This run uses the IHP SG13G2 PDK with a modified .lib file. The gates' delay, capacitance and power values were changed, so the results differ from those of the original IHP SG13G2. The other PDK files (.lef, .gds, wire RC) are unchanged.

==> src/rtl/change_dispenser.sv <==
// Change dispenser: pays out a requested amount (in nickel units) as single-cycle
// dime/nickel pulses, greedy dimes-first, while tracking on-board coin stock.
module change_dispenser #(
  parameter int unsigned AMOUNT_W   = 5,
  parameter int unsigned CNT_W      = 4,
  parameter int unsigned DIME_CAP   = 15,
  parameter int unsigned NICKEL_CAP = 15,
  parameter int unsigned GAP        = 1
) (
  input  logic                clk,
  input  logic                reset,
  input  logic                io_req_valid,
  output logic                io_req_ready,
  input  logic [AMOUNT_W-1:0] io_req_amount,
  input  logic                io_refill,
  output logic                io_nickel,
  output logic                io_dime,
  output logic                io_done,
  output logic                io_short,
  output logic [CNT_W-1:0]    io_dime_cnt,
  output logic [CNT_W-1:0]    io_nickel_cnt
);

  localparam int unsigned GapW = (GAP > 1) ? $clog2(GAP) : 1;

  typedef enum logic [1:0] {StIdle, StIssue, StGap, StDone} state_e;

  state_e              r_state;
  logic [AMOUNT_W-1:0] r_rem;
  logic                r_short;
  logic [CNT_W-1:0]    r_dime_cnt;
  logic [CNT_W-1:0]    r_nickel_cnt;
  logic [GapW-1:0]     r_gap_cnt;

  logic                w_can_dime;
  logic                w_can_nickel;
  logic [AMOUNT_W-1:0] w_rem_after;

  // Coin decision depends only on registered state, so outputs have no input path.
  assign w_can_dime   = (r_rem >= AMOUNT_W'(2)) && (r_dime_cnt != '0);
  assign w_can_nickel = !w_can_dime && (r_rem != '0) && (r_nickel_cnt != '0);
  assign w_rem_after  = w_can_dime ? (r_rem - AMOUNT_W'(2)) : (r_rem - AMOUNT_W'(1));

  assign io_req_ready  = (r_state == StIdle);
  assign io_dime       = (r_state == StIssue) && w_can_dime;
  assign io_nickel     = (r_state == StIssue) && w_can_nickel;
  assign io_done       = (r_state == StDone);
  assign io_short      = (r_state == StDone) && r_short;
  assign io_dime_cnt   = r_dime_cnt;
  assign io_nickel_cnt = r_nickel_cnt;

  always_ff @(posedge clk or posedge reset) begin
    if (reset) begin
      r_state      <= StIdle;
      r_rem        <= '0;
      r_short      <= 1'b0;
      r_dime_cnt   <= CNT_W'(DIME_CAP);
      r_nickel_cnt <= CNT_W'(NICKEL_CAP);
      r_gap_cnt    <= '0;
    end else begin
      unique case (r_state)
        StIdle: begin
          if (io_refill) begin
            r_dime_cnt   <= CNT_W'(DIME_CAP);
            r_nickel_cnt <= CNT_W'(NICKEL_CAP);
          end
          if (io_req_valid) begin
            r_rem   <= io_req_amount;
            r_short <= 1'b0;
            r_state <= (io_req_amount == '0) ? StDone : StIssue;
          end
        end
        StIssue: begin
          if (w_can_dime || w_can_nickel) begin
            if (w_can_dime) r_dime_cnt <= r_dime_cnt - CNT_W'(1);
            else            r_nickel_cnt <= r_nickel_cnt - CNT_W'(1);
            r_rem <= w_rem_after;
            if (w_rem_after == '0) begin
              r_state <= StDone;
            end else if (GAP > 0) begin
              r_state   <= StGap;
              r_gap_cnt <= GapW'(GAP - 1);
            end
          end else begin
            r_short <= 1'b1;
            r_state <= StDone;
          end
        end
        StGap: begin
          if (r_gap_cnt == '0) r_state <= StIssue;
          else                 r_gap_cnt <= r_gap_cnt - GapW'(1);
        end
        StDone: r_state <= StIdle;
        default: r_state <= StIdle;
      endcase
    end
  end

endmodule
==> config.mk <==
export PLATFORM = ihp-sg13g2
export DESIGN_NAME = change_dispenser
export DESIGN_NICKNAME = d
export VERILOG_FILES = /design/src/rtl/change_dispenser.sv
export SDC_FILE = /design/constraint.sdc
export NUM_CORES = 1
export LEC_CHECK = 0
export CORE_AREA = 18 18 81 84
export CTS_BUF_LIST = sg13g2_buf_2
export DETAILED_ROUTE_END_ITERATION = 7
export DIE_AREA = 0 0 99 102
export DONT_BUFFER_PORTS = 1
export HOLD_SLACK_MARGIN = 0.06
export LIB_FILES = /design/modified/sg13g2_stdcell_typ_1p20V_25C.lib
export SYNTH_ARGS = -nofsm -noshare
export SYNTH_HDL_FRONTEND = slang
export SYNTH_SLANG_ARGS = --single-unit
export TNS_END_PERCENT = 100
==> constraint.sdc <==
create_clock -name clk -period 2.79 [get_ports clk]
set_input_delay 0.279 -clock clk [delete_from_list [all_inputs] [get_ports clk]]
set_output_delay 0.279 -clock clk [all_outputs]
set_load 0.02 [all_outputs]
==> ihp-sg13g2_excerpts/config.mk <==
# Some lines of ihp-sg13g2/config.mk
# A value set with ?= is a default, which the design's own settings replace.
export DONT_USE_CELLS += \
sg13g2_lgcp_1 \
sg13g2_sighold \
sg13g2_slgcp_1 \
sg13g2_dfrbp_2
export CORE_MARGIN ?= 17.5
export PLACE_DENSITY ?= 0.65
export MIN_ROUTING_LAYER    ?= Metal2
export MAX_ROUTING_LAYER    ?= Metal5
==> ihp-sg13g2_excerpts/tech.lef <==
# Some lines of ihp-sg13g2/lef/sg13g2_tech.lef
LAYER Metal1
  TYPE ROUTING ;
  DIRECTION HORIZONTAL ;
  PITCH 0.42 ;
  WIDTH 0.16 ;
END Metal1
LAYER Metal2
  TYPE ROUTING ;
  DIRECTION VERTICAL ;
  PITCH 0.48 ;
  WIDTH 0.20 ;
END Metal2
LAYER Metal3
  TYPE ROUTING ;
  DIRECTION HORIZONTAL ;
  PITCH 0.42 ;
  WIDTH 0.20 ;
END Metal3
LAYER Metal4
  TYPE ROUTING ;
  DIRECTION VERTICAL ;
  PITCH 0.48 ;
  WIDTH 0.20 ;
END Metal4
LAYER Metal5
  TYPE ROUTING ;
  DIRECTION HORIZONTAL ;
  PITCH 0.42 ;
  WIDTH 0.20 ;
END Metal5
# Some lines of ihp-sg13g2/lef/sg13g2_stdcell.lef
SITE CoreSite
  CLASS CORE ;
  SIZE 0.48 BY 3.78 ;
END CoreSite
==> ihp-sg13g2_excerpts/setRC.tcl <==
# Some lines of ihp-sg13g2/setRC.tcl
# kohm/um and pF/um, for estimates until the routed wires are extracted.
set_layer_rc -layer Metal2 -resistance 2.53519E-03 -capacitance 1.69121E-04
set_layer_rc -layer Metal3 -resistance 1.54329E-03 -capacitance 1.82832E-04
set_layer_rc -layer Metal4 -resistance 6.31424E-04 -capacitance 1.66454E-04
set_layer_rc -layer Metal5 -resistance 6.84051E-04 -capacitance 8.57431E-05
set_wire_rc -signal -resistance 2.07259E-03 -capacitance 1.73072E-04
set_wire_rc -clock -resistance 2.48603E-03 -capacitance 1.44812E-04
==> ihp-sg13g2_excerpts/modified/cells.lib <==
/* Modified .lib (not the original IHP SG13G2 values) */
/* An excerpt, not the whole library; the values are the modified ones that the flow read. Cells:
   for some kinds of gate, the type with the most total area after synthesis of run 1. It also
   covers part of the worst setup path after synthesis of run 1. Some of that path's arcs have their
   delay table, with only the index points near the path's slews and loads. Where several tables fit
   an arc's edges, the slowest sets its delay; tables that set no delay on this path are left out.
   Further tables are examples, with their first few index points only. Everything else is left out.
   */
/* /design/modified/sg13g2_stdcell_typ_1p20V_25C.lib (modified) */
library (sg13g2_stdcell_typ_1p20V_25C) {
  delay_model : table_lookup;
  capacitive_load_unit (1,pf);
  leakage_power_unit : "1pW";
  time_unit : "1ns";
  voltage_unit : "1V";
  input_threshold_pct_fall : 50;
  input_threshold_pct_rise : 50;
  nom_voltage : 1.2;
  output_threshold_pct_fall : 50;
  output_threshold_pct_rise : 50;
  slew_lower_threshold_pct_fall : 20;
  slew_lower_threshold_pct_rise : 20;
  slew_upper_threshold_pct_fall : 80;
  slew_upper_threshold_pct_rise : 80;
  power_lut_template (POWER_7x7ds1) {
    variable_1 : input_transition_time;
    variable_2 : total_output_net_capacitance;
  }
  lu_table_template (TIMING_DELAY_7x7ds1) {
    variable_1 : input_net_transition;
    variable_2 : total_output_net_capacitance;
  }
  power_lut_template (passive_POWER_7x1ds1) {
    variable_1 : input_transition_time;
  }
  cell (sg13g2_a21oi_1) {
    area : 9.072;
    cell_leakage_power : 147.675;
    pin (Y) {
      direction : "output";
      function : "!((A1*A2)+B1)";
      timing () {
        related_pin : "A1";
        timing_sense : negative_unate;
        timing_type : combinational;
        cell_rise (TIMING_DELAY_7x7ds1) {
          index_1 ("0.0186, 0.0966, 0.174");
          index_2 ("0.001, 0.0234");
          values ( \
            "0.0445647, 0.169768", \
            "0.0690154, 0.200604", \
            "0.0823998, 0.226529" \
          );
        }
      }
    }
    pin (A1) {
      direction : "input";
      capacitance : 0.00385782;
    }
    pin (A2) {
      direction : "input";
      capacitance : 0.00390335;
    }
    pin (B1) {
      direction : "input";
      capacitance : 0.00368421;
    }
  }
  cell (sg13g2_and2_1) {
    area : 9.072;
    cell_leakage_power : 244.946;
    pin (X) {
      direction : "output";
      function : "(A*B)";
      timing () {
        related_pin : "A";
        timing_sense : positive_unate;
        timing_type : combinational;
        cell_rise (TIMING_DELAY_7x7ds1) {
          index_1 ("0.0186, 0.0966");
          index_2 ("0.001, 0.0234");
          values ( \
            "0.0556899, 0.113469", \
            "0.0827292, 0.141326" \
          );
        }
      }
    }
    pin (A) {
      direction : "input";
      capacitance : 0.00310192;
    }
    pin (B) {
      direction : "input";
      capacitance : 0.00309407;
    }
  }
  cell (sg13g2_buf_4) {
    area : 14.5152;
    pin (X) {
      direction : "output";
      function : "A";
      timing () {
        related_pin : "A";
        timing_sense : positive_unate;
        timing_type : combinational;
        cell_rise (TIMING_DELAY_7x7ds1) {
          index_1 ("0.0186, 0.0966");
          index_2 ("0.001, 0.0936");
          values ( \
            "0.0439349, 0.0908126", \
            "0.0697884, 0.117399" \
          );
        }
      }
    }
    pin (A) {
      direction : "input";
      capacitance : 0.00418343;
    }
  }
  cell (sg13g2_buf_8) {
    area : 23.5872;
    cell_leakage_power : 1156.79;
    pin (X) {
      direction : "output";
      function : "A";
    }
    pin (A) {
      direction : "input";
      capacitance : 0.00967933;
    }
  }
  cell (sg13g2_dfrbpq_1) {
    area : 48.9888;
    cell_leakage_power : 602.409;
    pin (Q) {
      direction : "output";
      function : "IQ";
      timing () {
        related_pin : "CLK";
        timing_sense : non_unate;
        timing_type : rising_edge;
        cell_fall (TIMING_DELAY_7x7ds1) {
          index_1 ("0.0186, 0.0966, 0.174");
          index_2 ("0.0234, 0.039, 0.0648");
          values ( \
            "0.179841, 0.209609, 0.258739", \
            "0.212294, 0.242179, 0.291283", \
            "0.234012, 0.263864, 0.312953" \
          );
        }
      }
    }
    pin (CLK) {
      direction : "input";
      capacitance : 0.00288047;
      internal_power () {
        rise_power (passive_POWER_7x1ds1) {
          index_1 ("0.0186, 0.0966, 0.174");
          values ( \
            "0.00607574, 0.00586328, 0.00587779" \
          );
        }
      }
    }
    pin (D) {
      direction : "input";
      capacitance : 0.0014764;
    }
    pin (RESET_B) {
      direction : "input";
      capacitance : 0.00529013;
    }
    ff (IQ,IQN) {
      clear : "RESET_B'";
      clocked_on : "CLK";
      next_state : "D";
    }
  }
  cell (sg13g2_inv_1) {
    area : 5.4432;
    cell_leakage_power : 88.8345;
    pin (Y) {
      direction : "output";
      function : "!(A)";
      timing () {
        related_pin : "A";
        timing_sense : negative_unate;
        timing_type : combinational;
        cell_fall (TIMING_DELAY_7x7ds1) {
          index_1 ("0.0186, 0.0966, 0.174");
          index_2 ("0.001, 0.0234");
          values ( \
            "0.0165036, 0.059883", \
            "0.0329379, 0.0978155", \
            "0.0418376, 0.126073" \
          );
        }
      }
      internal_power () {
        related_pin : "A";
        rise_power (POWER_7x7ds1) {
          index_1 ("0.0186, 0.0966");
          index_2 ("0.001, 0.0234");
          values ( \
            "0.000911022, 0.00117152", \
            "0.000910752, 0.00102651" \
          );
        }
      }
    }
    pin (A) {
      direction : "input";
      capacitance : 0.0043872;
    }
  }
  cell (sg13g2_mux2_2) {
    area : 19.9584;
    cell_leakage_power : 575.283;
    pin (X) {
      direction : "output";
      function : "(!S*A0)+(S*A1)";
      timing () {
        related_pin : "S";
        timing_sense : negative_unate;
        timing_type : combinational;
        when : "(A0 * !A1)";
        cell_fall (TIMING_DELAY_7x7ds1) {
          index_1 ("0.0966, 0.174, 0.3294");
          index_2 ("0.001, 0.0468");
          values ( \
            "0.197183, 0.277606", \
            "0.218916, 0.299142", \
            "0.250171, 0.330351" \
          );
        }
      }
    }
    pin (A0) {
      direction : "input";
      capacitance : 0.00310473;
    }
    pin (A1) {
      direction : "input";
      capacitance : 0.0032203;
    }
    pin (S) {
      direction : "input";
      capacitance : 0.00564724;
    }
  }
  cell (sg13g2_nand3_1) {
    area : 9.072;
    cell_leakage_power : 77.5945;
    pin (Y) {
      direction : "output";
      function : "!(A*B*C)";
      timing () {
        related_pin : "C";
        timing_sense : negative_unate;
        timing_type : combinational;
        cell_rise (TIMING_DELAY_7x7ds1) {
          index_1 ("0.0186, 0.0966, 0.174");
          index_2 ("0.001, 0.0234, 0.039");
          values ( \
            "0.0197736, 0.0604133, 0.0878478", \
            "0.0389048, 0.087943, 0.115948", \
            "0.0499462, 0.110375, 0.141124" \
          );
        }
      }
    }
    pin (A) {
      direction : "input";
      capacitance : 0.00362851;
    }
    pin (B) {
      direction : "input";
      capacitance : 0.00379196;
    }
    pin (C) {
      direction : "input";
      capacitance : 0.00375375;
    }
  }
  cell (sg13g2_nor2_1) {
    area : 7.2576;
    cell_leakage_power : 99.5082;
    pin (Y) {
      direction : "output";
      function : "!(A+B)";
    }
    pin (A) {
      direction : "input";
      capacitance : 0.00456102;
    }
    pin (B) {
      direction : "input";
      capacitance : 0.00437859;
    }
  }
  cell (sg13g2_nor4_2) {
    area : 21.7728;
    pin (Y) {
      direction : "output";
      function : "!(A+B+C+D)";
      timing () {
        related_pin : "C";
        timing_sense : negative_unate;
        timing_type : combinational;
        cell_rise (TIMING_DELAY_7x7ds1) {
          index_1 ("0.0186, 0.0966");
          index_2 ("0.001, 0.0468");
          values ( \
            "0.0924045, 0.370171", \
            "0.116317, 0.396555" \
          );
        }
      }
    }
    pin (A) {
      direction : "input";
      capacitance : 0.00863832;
    }
    pin (B) {
      direction : "input";
      capacitance : 0.00857574;
    }
    pin (C) {
      direction : "input";
      capacitance : 0.00850809;
    }
    pin (D) {
      direction : "input";
      capacitance : 0.00830096;
    }
  }
  cell (sg13g2_o21ai_1) {
    area : 9.072;
    cell_leakage_power : 158.3;
    pin (Y) {
      direction : "output";
      function : "!((A1+A2)*B1)";
      timing () {
        related_pin : "A1";
        timing_sense : negative_unate;
        timing_type : combinational;
        cell_rise (TIMING_DELAY_7x7ds1) {
          index_1 ("0.0186, 0.0966, 0.174");
          index_2 ("0.001, 0.0234");
          values ( \
            "0.0741941, 0.248226", \
            "0.105837, 0.284196", \
            "0.126411, 0.314979" \
          );
        }
      }
      internal_power () {
        related_pin : "B1";
        rise_power (POWER_7x7ds1) {
          index_1 ("0.0186, 0.0966");
          index_2 ("0.001, 0.0234, 0.039");
          values ( \
            "0.00141543, 0.00184466, 0.00183829", \
            "0.00128725, 0.0016474, 0.00167997" \
          );
        }
      }
    }
    pin (A1) {
      direction : "input";
      capacitance : 0.00505732;
    }
    pin (A2) {
      direction : "input";
      capacitance : 0.0050109;
    }
    pin (B1) {
      direction : "input";
      capacitance : 0.00481445;
    }
  }
  cell (sg13g2_or4_1) {
    area : 14.5152;
    cell_leakage_power : 218.432;
    pin (X) {
      direction : "output";
      function : "(A+B+C+D)";
      timing () {
        related_pin : "A";
        timing_sense : positive_unate;
        timing_type : combinational;
        cell_rise (TIMING_DELAY_7x7ds1) {
          index_1 ("0.0186, 0.0966");
          index_2 ("0.001, 0.0234");
          values ( \
            "0.077007, 0.156398", \
            "0.126118, 0.205335" \
          );
        }
      }
    }
    pin (A) {
      direction : "input";
      capacitance : 0.00357123;
    }
    pin (B) {
      direction : "input";
      capacitance : 0.00344607;
    }
    pin (C) {
      direction : "input";
      capacitance : 0.00340086;
    }
    pin (D) {
      direction : "input";
      capacitance : 0.00328756;
    }
  }
  cell (sg13g2_xnor2_1) {
    area : 14.5152;
    cell_leakage_power : 286.307;
    pin (Y) {
      direction : "output";
      function : "!(A^B)";
      timing () {
        related_pin : "A";
        timing_sense : non_unate;
        timing_type : combinational;
        cell_rise (TIMING_DELAY_7x7ds1) {
          index_1 ("0.0186, 0.0966, 0.174");
          index_2 ("0.001, 0.0234, 0.039");
          values ( \
            "0.0462367, 0.158453, 0.234895", \
            "0.0696471, 0.185796, 0.262547", \
            "0.0841901, 0.209412, 0.286827" \
          );
        }
      }
    }
    pin (A) {
      direction : "input";
      capacitance : 0.00792672;
    }
    pin (B) {
      direction : "input";
      capacitance : 0.00717452;
    }
  }
}
# results with the modified .lib
## Use of the excerpt's cells after synthesis of run 1

Instances and area:

| cell | number | area (um^2) |
|---|---|---|
| dfrbpq_1 | 16 | 783.8 |
| o21ai_1 | 16 | 145.2 |
| inv_1 | 17 | 92.5 |
| nor2_1 | 12 | 87.1 |
| nand3_1 | 9 | 81.6 |
| a21oi_1 | 7 | 63.5 |
| xnor2_1 | 3 | 43.5 |
| and2_1 | 3 | 27.2 |
| buf_8 | 1 | 23.6 |
| nor4_2 | 1 | 21.8 |
| mux2_2 | 1 | 20.0 |
| buf_4 | 1 | 14.5 |
| or4_1 | 1 | 14.5 |
| types not in the excerpt (15) | 39 | 395.4 |
| all cells | 127 | 1814.3 |

## Slew, load and delay along the worst setup path after synthesis of run 1

Ideal clock, no wire load.

- Path type: reg-to-output
- Clock arrival at the launching flip-flop: 0.0000 ns

Arcs:

| cell | arc | edge in and out | input slew (ns) | fanout | load (pF) | arc delay (ns) |
|---|---|---|---|---|---|---|
| dfrbpq_1 | CLK to Q | rise to fall | 0.0000 | 7 | 0.0339 | 0.1921 |
| nor4_2 | C to Y | fall to rise | 0.0945 | 7 | 0.0311 | 0.2999 |
| mux2_2 | S to X | rise to fall | 0.3223 | 3 | 0.0111 | 0.2664 |
| nand3_1 | C to Y | fall to rise | 0.0503 | 1 | 0.0044 | 0.0342 |
| buf_4 | A to X | rise to rise | 0.0280 | 7 | 0.0316 | 0.0626 |
| inv_1 | A to Y | rise to fall | 0.0300 | 1 | 0.0200 | 0.0584 |

- Data arrival time: 0.9135 ns
- Data required time: 2.5110 ns
- Slack: 1.5975 ns

# results with the modified .lib
==> out/results.tsv, run 1 <==
metric	value	unit
grt_pass1_wl	5.77	mm
end_kind	primary output	
root_buffer	buf_2	
clk_pin_slew	30	ps
syn_avg_cell_area	14.3	sq um
r2r-start	r_rem[1]	
power_leakage	138	nW
synth_cell_types	28	
drive_above_1_share	6.77	%
cts_tree	built	
dieHeight	102	um
cap_violations	0	
ios	22	
vias	923	
yosys.area.top_type	dfrbpq_1	
n_tap_cell	0	
ir_worst_vdd	0.00185	V
post-route-period-util	55.1	%
antenna_cells	0	
die_w	99	um
synth_ff_type	dfrbpq_1	
gp_congestion	0.474	
start_util	45.2	%
whs	265	ps
post-route-util	46.0	%
ctsHoldBuffers	0	
ys_seq_area_share	43.2	%
max_freq	651	MHz
clock_path_buffers	2	
hold_path_class	input pin to flip-flop	
port_buffers	0	
ys_seq_elements	16	
final_area	1840	sq um
dpl-instance-area	1800	sq um
antenna_found_initial	0	
rsz0062_at_grt	no	
startpoint	r_rem[1]	
synth_top_area_share	43.2	%
cts_buffers	5	
grt_max_degree	9	
drc_errors	0	
skew	4.05	ps
hp-start	io_req_amount[4]	
outcome	finished, final reports clean	
cp.required	2510	ps
critPathMaxFanout	7	
first_pass_iters	4	
area.growth.synth_to_final	1.60	%
wl	3.53	mm
synth.area.top_cells	dfrbpq_1, o21ai_1, inv_1, nor2_1, nand3_1	
syn_nets	136	
drt_iter0_markers	136	
final_cell_mix	inv_1, o21ai_1, dfrbpq_1	
dieArea	10100	sq um
dp_cells	128	
hpwl	2.76	mm
worst_ep_arrival_time	1260	ps
startpoint_type	flip-flop	
floorplan.rows	17	
drv_slew	0	
grt_pass1_vias	889	
wl_per_cell	26.5	um
drtAntennaViolNets	0	
tightest_slew	513	ps
fin_crit	1540	ps
grt_overflow_total	0	
ctsResizeCount	0	
relSlewSlack	79.6	%
synthCells	127	
grt_util_all_layers	5.31	%
core	4010	sq um
critPathKind	flip-flop to primary output	
setup_violations	0	
clkLatencyLatePin	110	ps
hold_viol	0	
routed_via_density	6.94	
drv_fanout	0	
clkSinkCount	16	
ys_warn_count	1	
netlist_area	1810	sq um
nets	144	
instances_no_fill	133	
layout_commonest_cell	inv_1	
cts_htree_levels	2	
tns	0	ps
p_per_area	397	nW/um^2
cts_setup_buffers	0	
## final cells by class
cell class / count / area [sq um]
clock buffers: 5 / 45.4
fillers: 257 / 2170
inverters: 17 / 92.5
multi-input cells: 91 / 893
flip-flops and latches: 16 / 784
repair buffers: 4 / 29.0
## registers in the layout, summed over array words and instances (netlist names)
name,flops
r_short,1
io_dime_cnt,4
io_nickel_cnt,4
r_state,2
r_rem,5
## power by group
| group | switching (mW) | internal [mW] | total [mW] |
|---|---|---|---|
| combinational | 0.233 | 0.0808 | 0.314 |
| sequential | 0.0921 | 0.239 | 0.331 |
| clock | 0.0531 | 0.0346 | 0.0878 |
| total | 0.379 | 0.354 | 0.733 |
## kinds of logic (layout without fill, tap and decap cells)
| kind of cell | after synthesis | in the layout | share of synthesized area (%) |
|---|---|---|---|
| simple gates | 56 | 56 | 28.8 |
| compound gates | 31 | 31 | 16.9 |
| buf+inv | 20 | 26 | 7.60 |
| flops | 16 | 16 | 43.2 |
| xor+xnor | 3 | 3 | 2.40 |
| mux | 1 | 1 | 1.10 |
## through the flow
step / power (mW) / setup slack (ps)
5_1_grt: 0.797 / 1130
4_1_cts: 0.735 / 1250
3_5_place_dp: 0.643 / 1370
6_report: 0.733 / 1250
3_3_place_gp: 0.636 / 1430
2_1_floorplan: 0.576 / 1600
## worst max-delay path, cell delays in order, from the launching register on
cell and delay (ps):
dfrbpq_1 220, nor4_2 370, mux2_2 240, nand3_1 180, inv_1 130
## path summary, 6_finish.rpt
| check | endpoint | slack (ps) | cells after the start |
|---|---|---|---|
| min in group asynchronous | r_rem[2] | 430 | 2 |
| max | io_nickel | 1250 | 4 |
| min reg2reg | io_nickel_cnt[3] | 280 | 2 |
| max reg2reg | io_nickel_cnt[2] | 1420 | 5 |
| min | r_rem[4] | 260 | 2 |
| max in group asynchronous | io_nickel_cnt[3] | 2330 | 2 |
## Yosys cell counts, drive strengths merged (2+ instances only)
cell    number
a21oi        7
buf          3
nand2        7
nor3         7
nor2        13
a21o         4
xnor2        3
nand3        9
nand4        5
o21ai       16
inv         17
a22oi        3
dfrbpq      16
nor4         2
and2         3
nand2b       4
## per-layer routing
layer / up-vias / GRT usage (%) / wire length (um)
Metal4: 0 / 0.0940 / 71
Metal3: 23 / 8.77 / 1630
Metal2: 433 / 12.7 / 1830
Metal5: - / 0 / 0
Metal1: 467 / - / -
(Power assumes the default switching activity.)
==> run 2, diff against run 1 <==
==> constraint.sdc (replaced) <==
create_clock -name clk -period 1.5 [get_ports clk]
set_input_delay 0.15 -clock clk [delete_from_list [all_inputs] [get_ports clk]]
set_output_delay 0.15 -clock clk [all_outputs]
set_load 0.02 [all_outputs]
# results with the modified .lib
==> out/results.tsv, run 2 (same netlist as run 1, synthesis figures left out) <==
metric	value	unit	change
floorplan.rows	17		unchanged
p_per_area	736	nW/um^2	+85%
critPathKind	flip-flop to primary output		
min_delay_path_depth	2		unchanged
fin_crit	1240	ps	
antenna_found_initial	0		unchanged
fillers	260		+1.2%
wl	3.51	mm	-0.40%
antenna_cells	0		unchanged
skew	4.73	ps	+0.681 ps
dieHeight	102	um	unchanged
metal4WireLength	69	um	-2.8%
first_pass_iters	4		unchanged
tns	0	ps	unchanged
max_freq	803	MHz	
startpoint_type	flip-flop		
grt_overflow_total	0		unchanged
grt_util_all_layers	5.20	%	-0.10 points
drive_above_1_share	6.57	%	-0.20 points
nets	148		+2.8%
clkSinkCount	16		unchanged
clk_pin_slew	30	ps	about the same
hpwl	2.84	mm	+2.9%
ir_worst_vdd	0.00385	V	+110%
report.power.total	1.38	mW	+88%
drv_fanout	0		unchanged
outcome	finished, final reports clean		
hold_viol	0		unchanged
n_tap_cell	0		unchanged
start_util	45.2	%	unchanged
whs	144	ps	-121 ps
grt_pass1_wl	5.68	mm	-1.6%
area.growth.synth_to_final	3.20	%	
clkLatencyLatePin	110	ps	about the same
setup_violations	0		unchanged
r2r-start	io_dime_cnt[2]		
cp.required	1350	ps	-1160 ps
drt_iter0_markers	84		-38%
core	4010	sq um	unchanged
post-route-util	46.7	%	+0.72 points
end_kind	primary output		
dpl-instance-area	1830	sq um	+1.6%
hold_path_class	input pin to flip-flop		
vias	912		-1.2%
final_cell_mix	inv_1, o21ai_1, dfrbpq_1		
largest_register_ffs	5		unchanged
grt_pass1_vias	923		+3.8%
r2r_end	r_rem[2]		
gp_congestion	0.473		-0.23%
critPathMaxFanout	7		unchanged
register_area	784	sq um	unchanged
die_w	99	um	unchanged
dieArea	10100	sq um	unchanged
wl_metal3	1.59	mm	-2.4%
routed_via_density	6.66		-4.1%
hp-start	io_req_amount[4]		
cts_buffers	5		unchanged
wl_per_cell	25.6	um	-3.3%
cts_setup_buffers	0		unchanged
root_buffer	buf_2		
hold_end	r_rem[4]		
drtAntennaViolNets	0		unchanged
worst_ep_arrival_time	1090	ps	-170 ps
power_leakage	136	nW	-1.1%
cts_tree	built		
relSlewSlack	87.4	%	+7.9 points
final_area	1870	sq um	+1.6%
wl_metal2	1.85	mm	+1.5%
tightest_slew	315	ps	-198 ps
port_buffers	0		unchanged
drv_slew	0		unchanged
reg2reg_slack	260	ps	-1160 ps
ctsResizeCount	0		unchanged
cts_htree_levels	2		unchanged
clock_path_buffers	2		unchanged
top_register	r_rem		
cap_violations	0		unchanged
grt_max_degree	9		unchanged
drc_errors	0		unchanged
rsz0062_at_grt	no		
ff2ff_path_depth	5		unchanged
post-route-period-util	83.0	%	
multi_input_area	893	sq um	unchanged
top_layer	Metal4		
layout_commonest_cell	inv_1		
ctsHoldBuffers	0		unchanged
ios	22		unchanged
## run 2: area by class of cell
type,count,share of cell area [%]
multi-input combinational,91,47.7
inverter,17,4.94
clock buffer,5,2.42
timing repair buffer,8,3.10
sequential,16,41.9
## run 2: worst max-delay path by stage
stage	end	startpoint
global route	r_rem[2]	io_dime_cnt[2]
CTS	r_rem[2]	io_dime_cnt[2]
global placement	r_rem[2]	io_dime_cnt[2]
detailed placement	r_rem[2]	io_dime_cnt[2]
finish	io_nickel	r_rem[1]
floorplan	io_nickel_cnt[2]	r_rem[1]
## run 2: through the flow
step           worst slack [ps]  std cells
2_1_floorplan               378        127
3_3_place_gp                274        132
3_5_place_dp                259        132
4_1_cts                     251        137
5_1_grt                     164        137
6_report                    255        137
## run 2: per-layer routing
| metal | vias to the layer above | global-route usage (%) |
|---|---|---|
| Metal5 | - | 0 |
| Metal2 | 411 | 12.8 |
| Metal4 | 0 | 0 |
| Metal1 | 475 | - |
| Metal3 | 26 | 8.40 |
## run 2: report_power, final
| group | internal [mW] | switching (mW) | total, mW |
|---|---|---|---|
| logic | 0.164 | 0.446 | 0.610 |
| registers | 0.444 | 0.166 | 0.610 |
| clock network | 0.0643 | 0.0931 | 0.158 |
| total | 0.673 | 0.704 | 1.38 |
## run 2: critical path: stages (launching register included)
cell and delay, ps:
dfrbpq_1 220, nor4_2 170, buf_1 120, mux2_2 160
nand3_1 180, inv_1 140
==> run 3, diff against run 2 <==
--- a/config.mk
+++ b/config.mk
@@ -12,6 +12,7 @@
 export DONT_BUFFER_PORTS = 1
 export HOLD_SLACK_MARGIN = 0.06
 export LIB_FILES = /design/modified/sg13g2_stdcell_typ_1p20V_25C.lib
+export PLACE_DENSITY = 0.65
 export SYNTH_ARGS = -nofsm -noshare
 export SYNTH_HDL_FRONTEND = slang
 export SYNTH_SLANG_ARGS = --single-unit
==> constraint.sdc (replaced) <==
create_clock -name clk -period 1 [get_ports clk]
set_input_delay 0.1 -clock clk [delete_from_list [all_inputs] [get_ports clk]]
set_output_delay 0.1 -clock clk [all_outputs]
set_load 0.02 [all_outputs]
# results with the modified .lib
==> out/results.tsv, run 3 (same netlist as run 1, synthesis figures left out) <==
metric	value	unit	change
whs	102	ps	-42.2 ps
post-route-period-util	99.4	%	
port_buffers	0		unchanged
nets	184		+24%
fillers	246		-5.4%
setup_violations	0		unchanged
die_w	99	um	unchanged
wl_per_cell	23.7	um	-7.4%
max_freq	1010	MHz	
final_cell_mix	buf_1, inv_1, o21ai_1		
routed_via_density	6.23		-6.4%
instances_no_fill	176		+28%
cap_violations	0		unchanged
start_util	45.2	%	unchanged
pre_cts_ws	-0.0766	ps	-259 ps
top_register	r_rem		
ir_worst_vdd	0.0141	V	+260%
rsz0062_at_grt	yes		
core	4010	sq um	unchanged
hold_path_class	input pin to flip-flop		
startpoint_type	flip-flop		
min_delay_path_depth	2		unchanged
reg2reg_slack	6	ps	-250 ps
crit_chain	nor4_2, buf_2, buf_2, or2_2, a221oi_1, buf_2, a21oi_2, or3_1		
drc_errors	0		unchanged
drive_above_1_share	16.5	%	+9.9 points
skew	8.18	ps	+3.44 ps
grt_max_degree	9		unchanged
grt_overflow_total	0		unchanged
grt_util_all_layers	6.14	%	+0.94 points
register_area	793	sq um	+1.2%
grt.busiest_layer	Metal2		
grt_use_metal2	15.0	%	+2.2 points
antenna_cells	0		unchanged
grt_use_metal3	9.36	%	+0.97 points
tns	0	ps	unchanged
cts_buffers	5		unchanged
hp-start	io_req_amount[4]		
critPathKind	flip-flop to flip-flop		
layout_commonest_cell	buf_1		
tightest_slew	173	ps	-142 ps
hold_end	r_rem[4]		
r2r-start	r_rem[2]		
drt_iter0_markers	91		+8.3%
cp.required	1020	ps	-330 ps
floorplan.rows	17		unchanged
worst_ep_arrival_time	1010	ps	-80 ps
critical_path.max_stage_delay	170	ps	-50 ps
cts_tree	built		
dp_cells	156		+18%
grt_util_metal4	0.799	%	+0.80 points
crit_path_top_delay_cell	dfrbpq_2		
hpwl	3.19	mm	+12%
drv_slew	0		unchanged
drtAntennaViolNets	0		unchanged
antenna_found_initial	0		unchanged
clock_path_buffers	2		unchanged
crit_path_frequent_cell	buf_2		
ff2ff_path_depth	8		+3
dieArea	10100	sq um	unchanged
clkSinkCount	16		unchanged
relSlewSlack	93.1	%	+5.7 points
first_pass_iters	4		unchanged
root_buffer	buf_2		
grt_pass1_wl	6.64	mm	+17%
ctsHoldBuffers	0		unchanged
fin_crit	994	ps	
clkLatencyLatePin	120	ps	about the same
post-route-util	55.4	%	+8.7 points
clk_pin_slew	40	ps	about the same
grt_pass1_vias	1069		+16%
p_per_area	1080	nW/um^2	+47%
setup_ws	6.35	ps	-249 ps
multi_input_area	913	sq um	+2.2%
cts_htree_levels	2		unchanged
ios	22		unchanged
critPathMaxFanout	2		-5
area.growth.synth_to_final	22.4	%	
drv_fanout	0		unchanged
vias	1097		+20%
end_kind	flip-flop		
wl	4.18	mm	+19%
r2r_end	r_rem[2]		
hold_viol	0		unchanged
gp_congestion	0.493		+4.2%
outcome	finished, final reports clean		
power_leakage	124	nW	-9.0%
n_tap_cell	0		unchanged
dieHeight	102	um	unchanged
largest_register_ffs	5		unchanged
[run 3: cell types whose count changed in the layout (fill, tap and decap cells not counted), moves of 2 or more]
| cell | delta |
|---|---|
| buf_1 | +28 |
| dfrbpq_1 | -5 |
| nor3_2 | +2 |
| buf_2 | +10 |
| dfrbpq_2 | +5 |
| nor3_1 | -2 |
[run 3: worst max-delay path: cells and delay by family, from the launching register on]
family | cells | cell delay (ps)
and+or+nand+nor | 3 | 350
AOI/OAI and AO/OA | 2 | 200
buffers and inverters | 3 | 180
DFF | 1 | 170
[run 3: final cells by class]
type | instances | area share, %
multi-input cells | 91 | 41.1
clock buffers | 8 | 3.27
repair buffers | 44 | 15.7
inverters | 17 | 4.25
flip-flops and latches | 16 | 35.7
[run 3: worst max path at each step]
stage	start	to	slack (ps)
2_1_floorplan	r_rem[3]	io_nickel_cnt[2]	-100
3_3_place_gp	r_rem[3]	io_nickel_cnt[0]	20
3_5_place_dp	r_rem[3]	io_nickel_cnt[2]	-0.08
4_1_cts	r_rem[1]	r_rem[2]	-4
5_1_grt	r_rem[2]	r_rem[2]	-30
6_report	r_rem[2]	r_rem[2]	6
[run 3: layer usage]
| layer | vias up | share of wire (%) | wire length [um] |
|---|---|---|---|
| Metal1 | 549 | - | - |
| Metal2 | 501 | 51 | 2150 |
| Metal3 | 43 | 42 | 1750 |
| Metal4 | 4 | 6.5 | 271 |
| Metal5 | - | 0.24 | 10 |
[run 3: stage by stage]
| step | instance area, sq um | total power [mW] |
|---|---|---|
| 6_report | 2220 | 2.40 |
| 5_1_grt | 2220 | 2.61 |
| 4_1_cts | 2110 | 2.34 |
| 3_5_place_dp | 2010 | 1.99 |
| 3_3_place_gp | 2010 | 1.94 |
| 2_1_floorplan | 1820 | 1.62 |
[run 3: repair_timing]
action                     in CTS  in global routing
setup buffers                   3                  9
hold endpoints to repair        0                  0
resized for setup               0                 10
pin swaps                       3                  6
setup endpoints to repair       1                  8
[run 3: power by group]
part | internal (mW) | switching [mW] | total [mW]
sequential | 0.674 | 0.140 | 0.814
combinational | 0.380 | 0.882 | 1.26
clock | 0.152 | 0.168 | 0.321
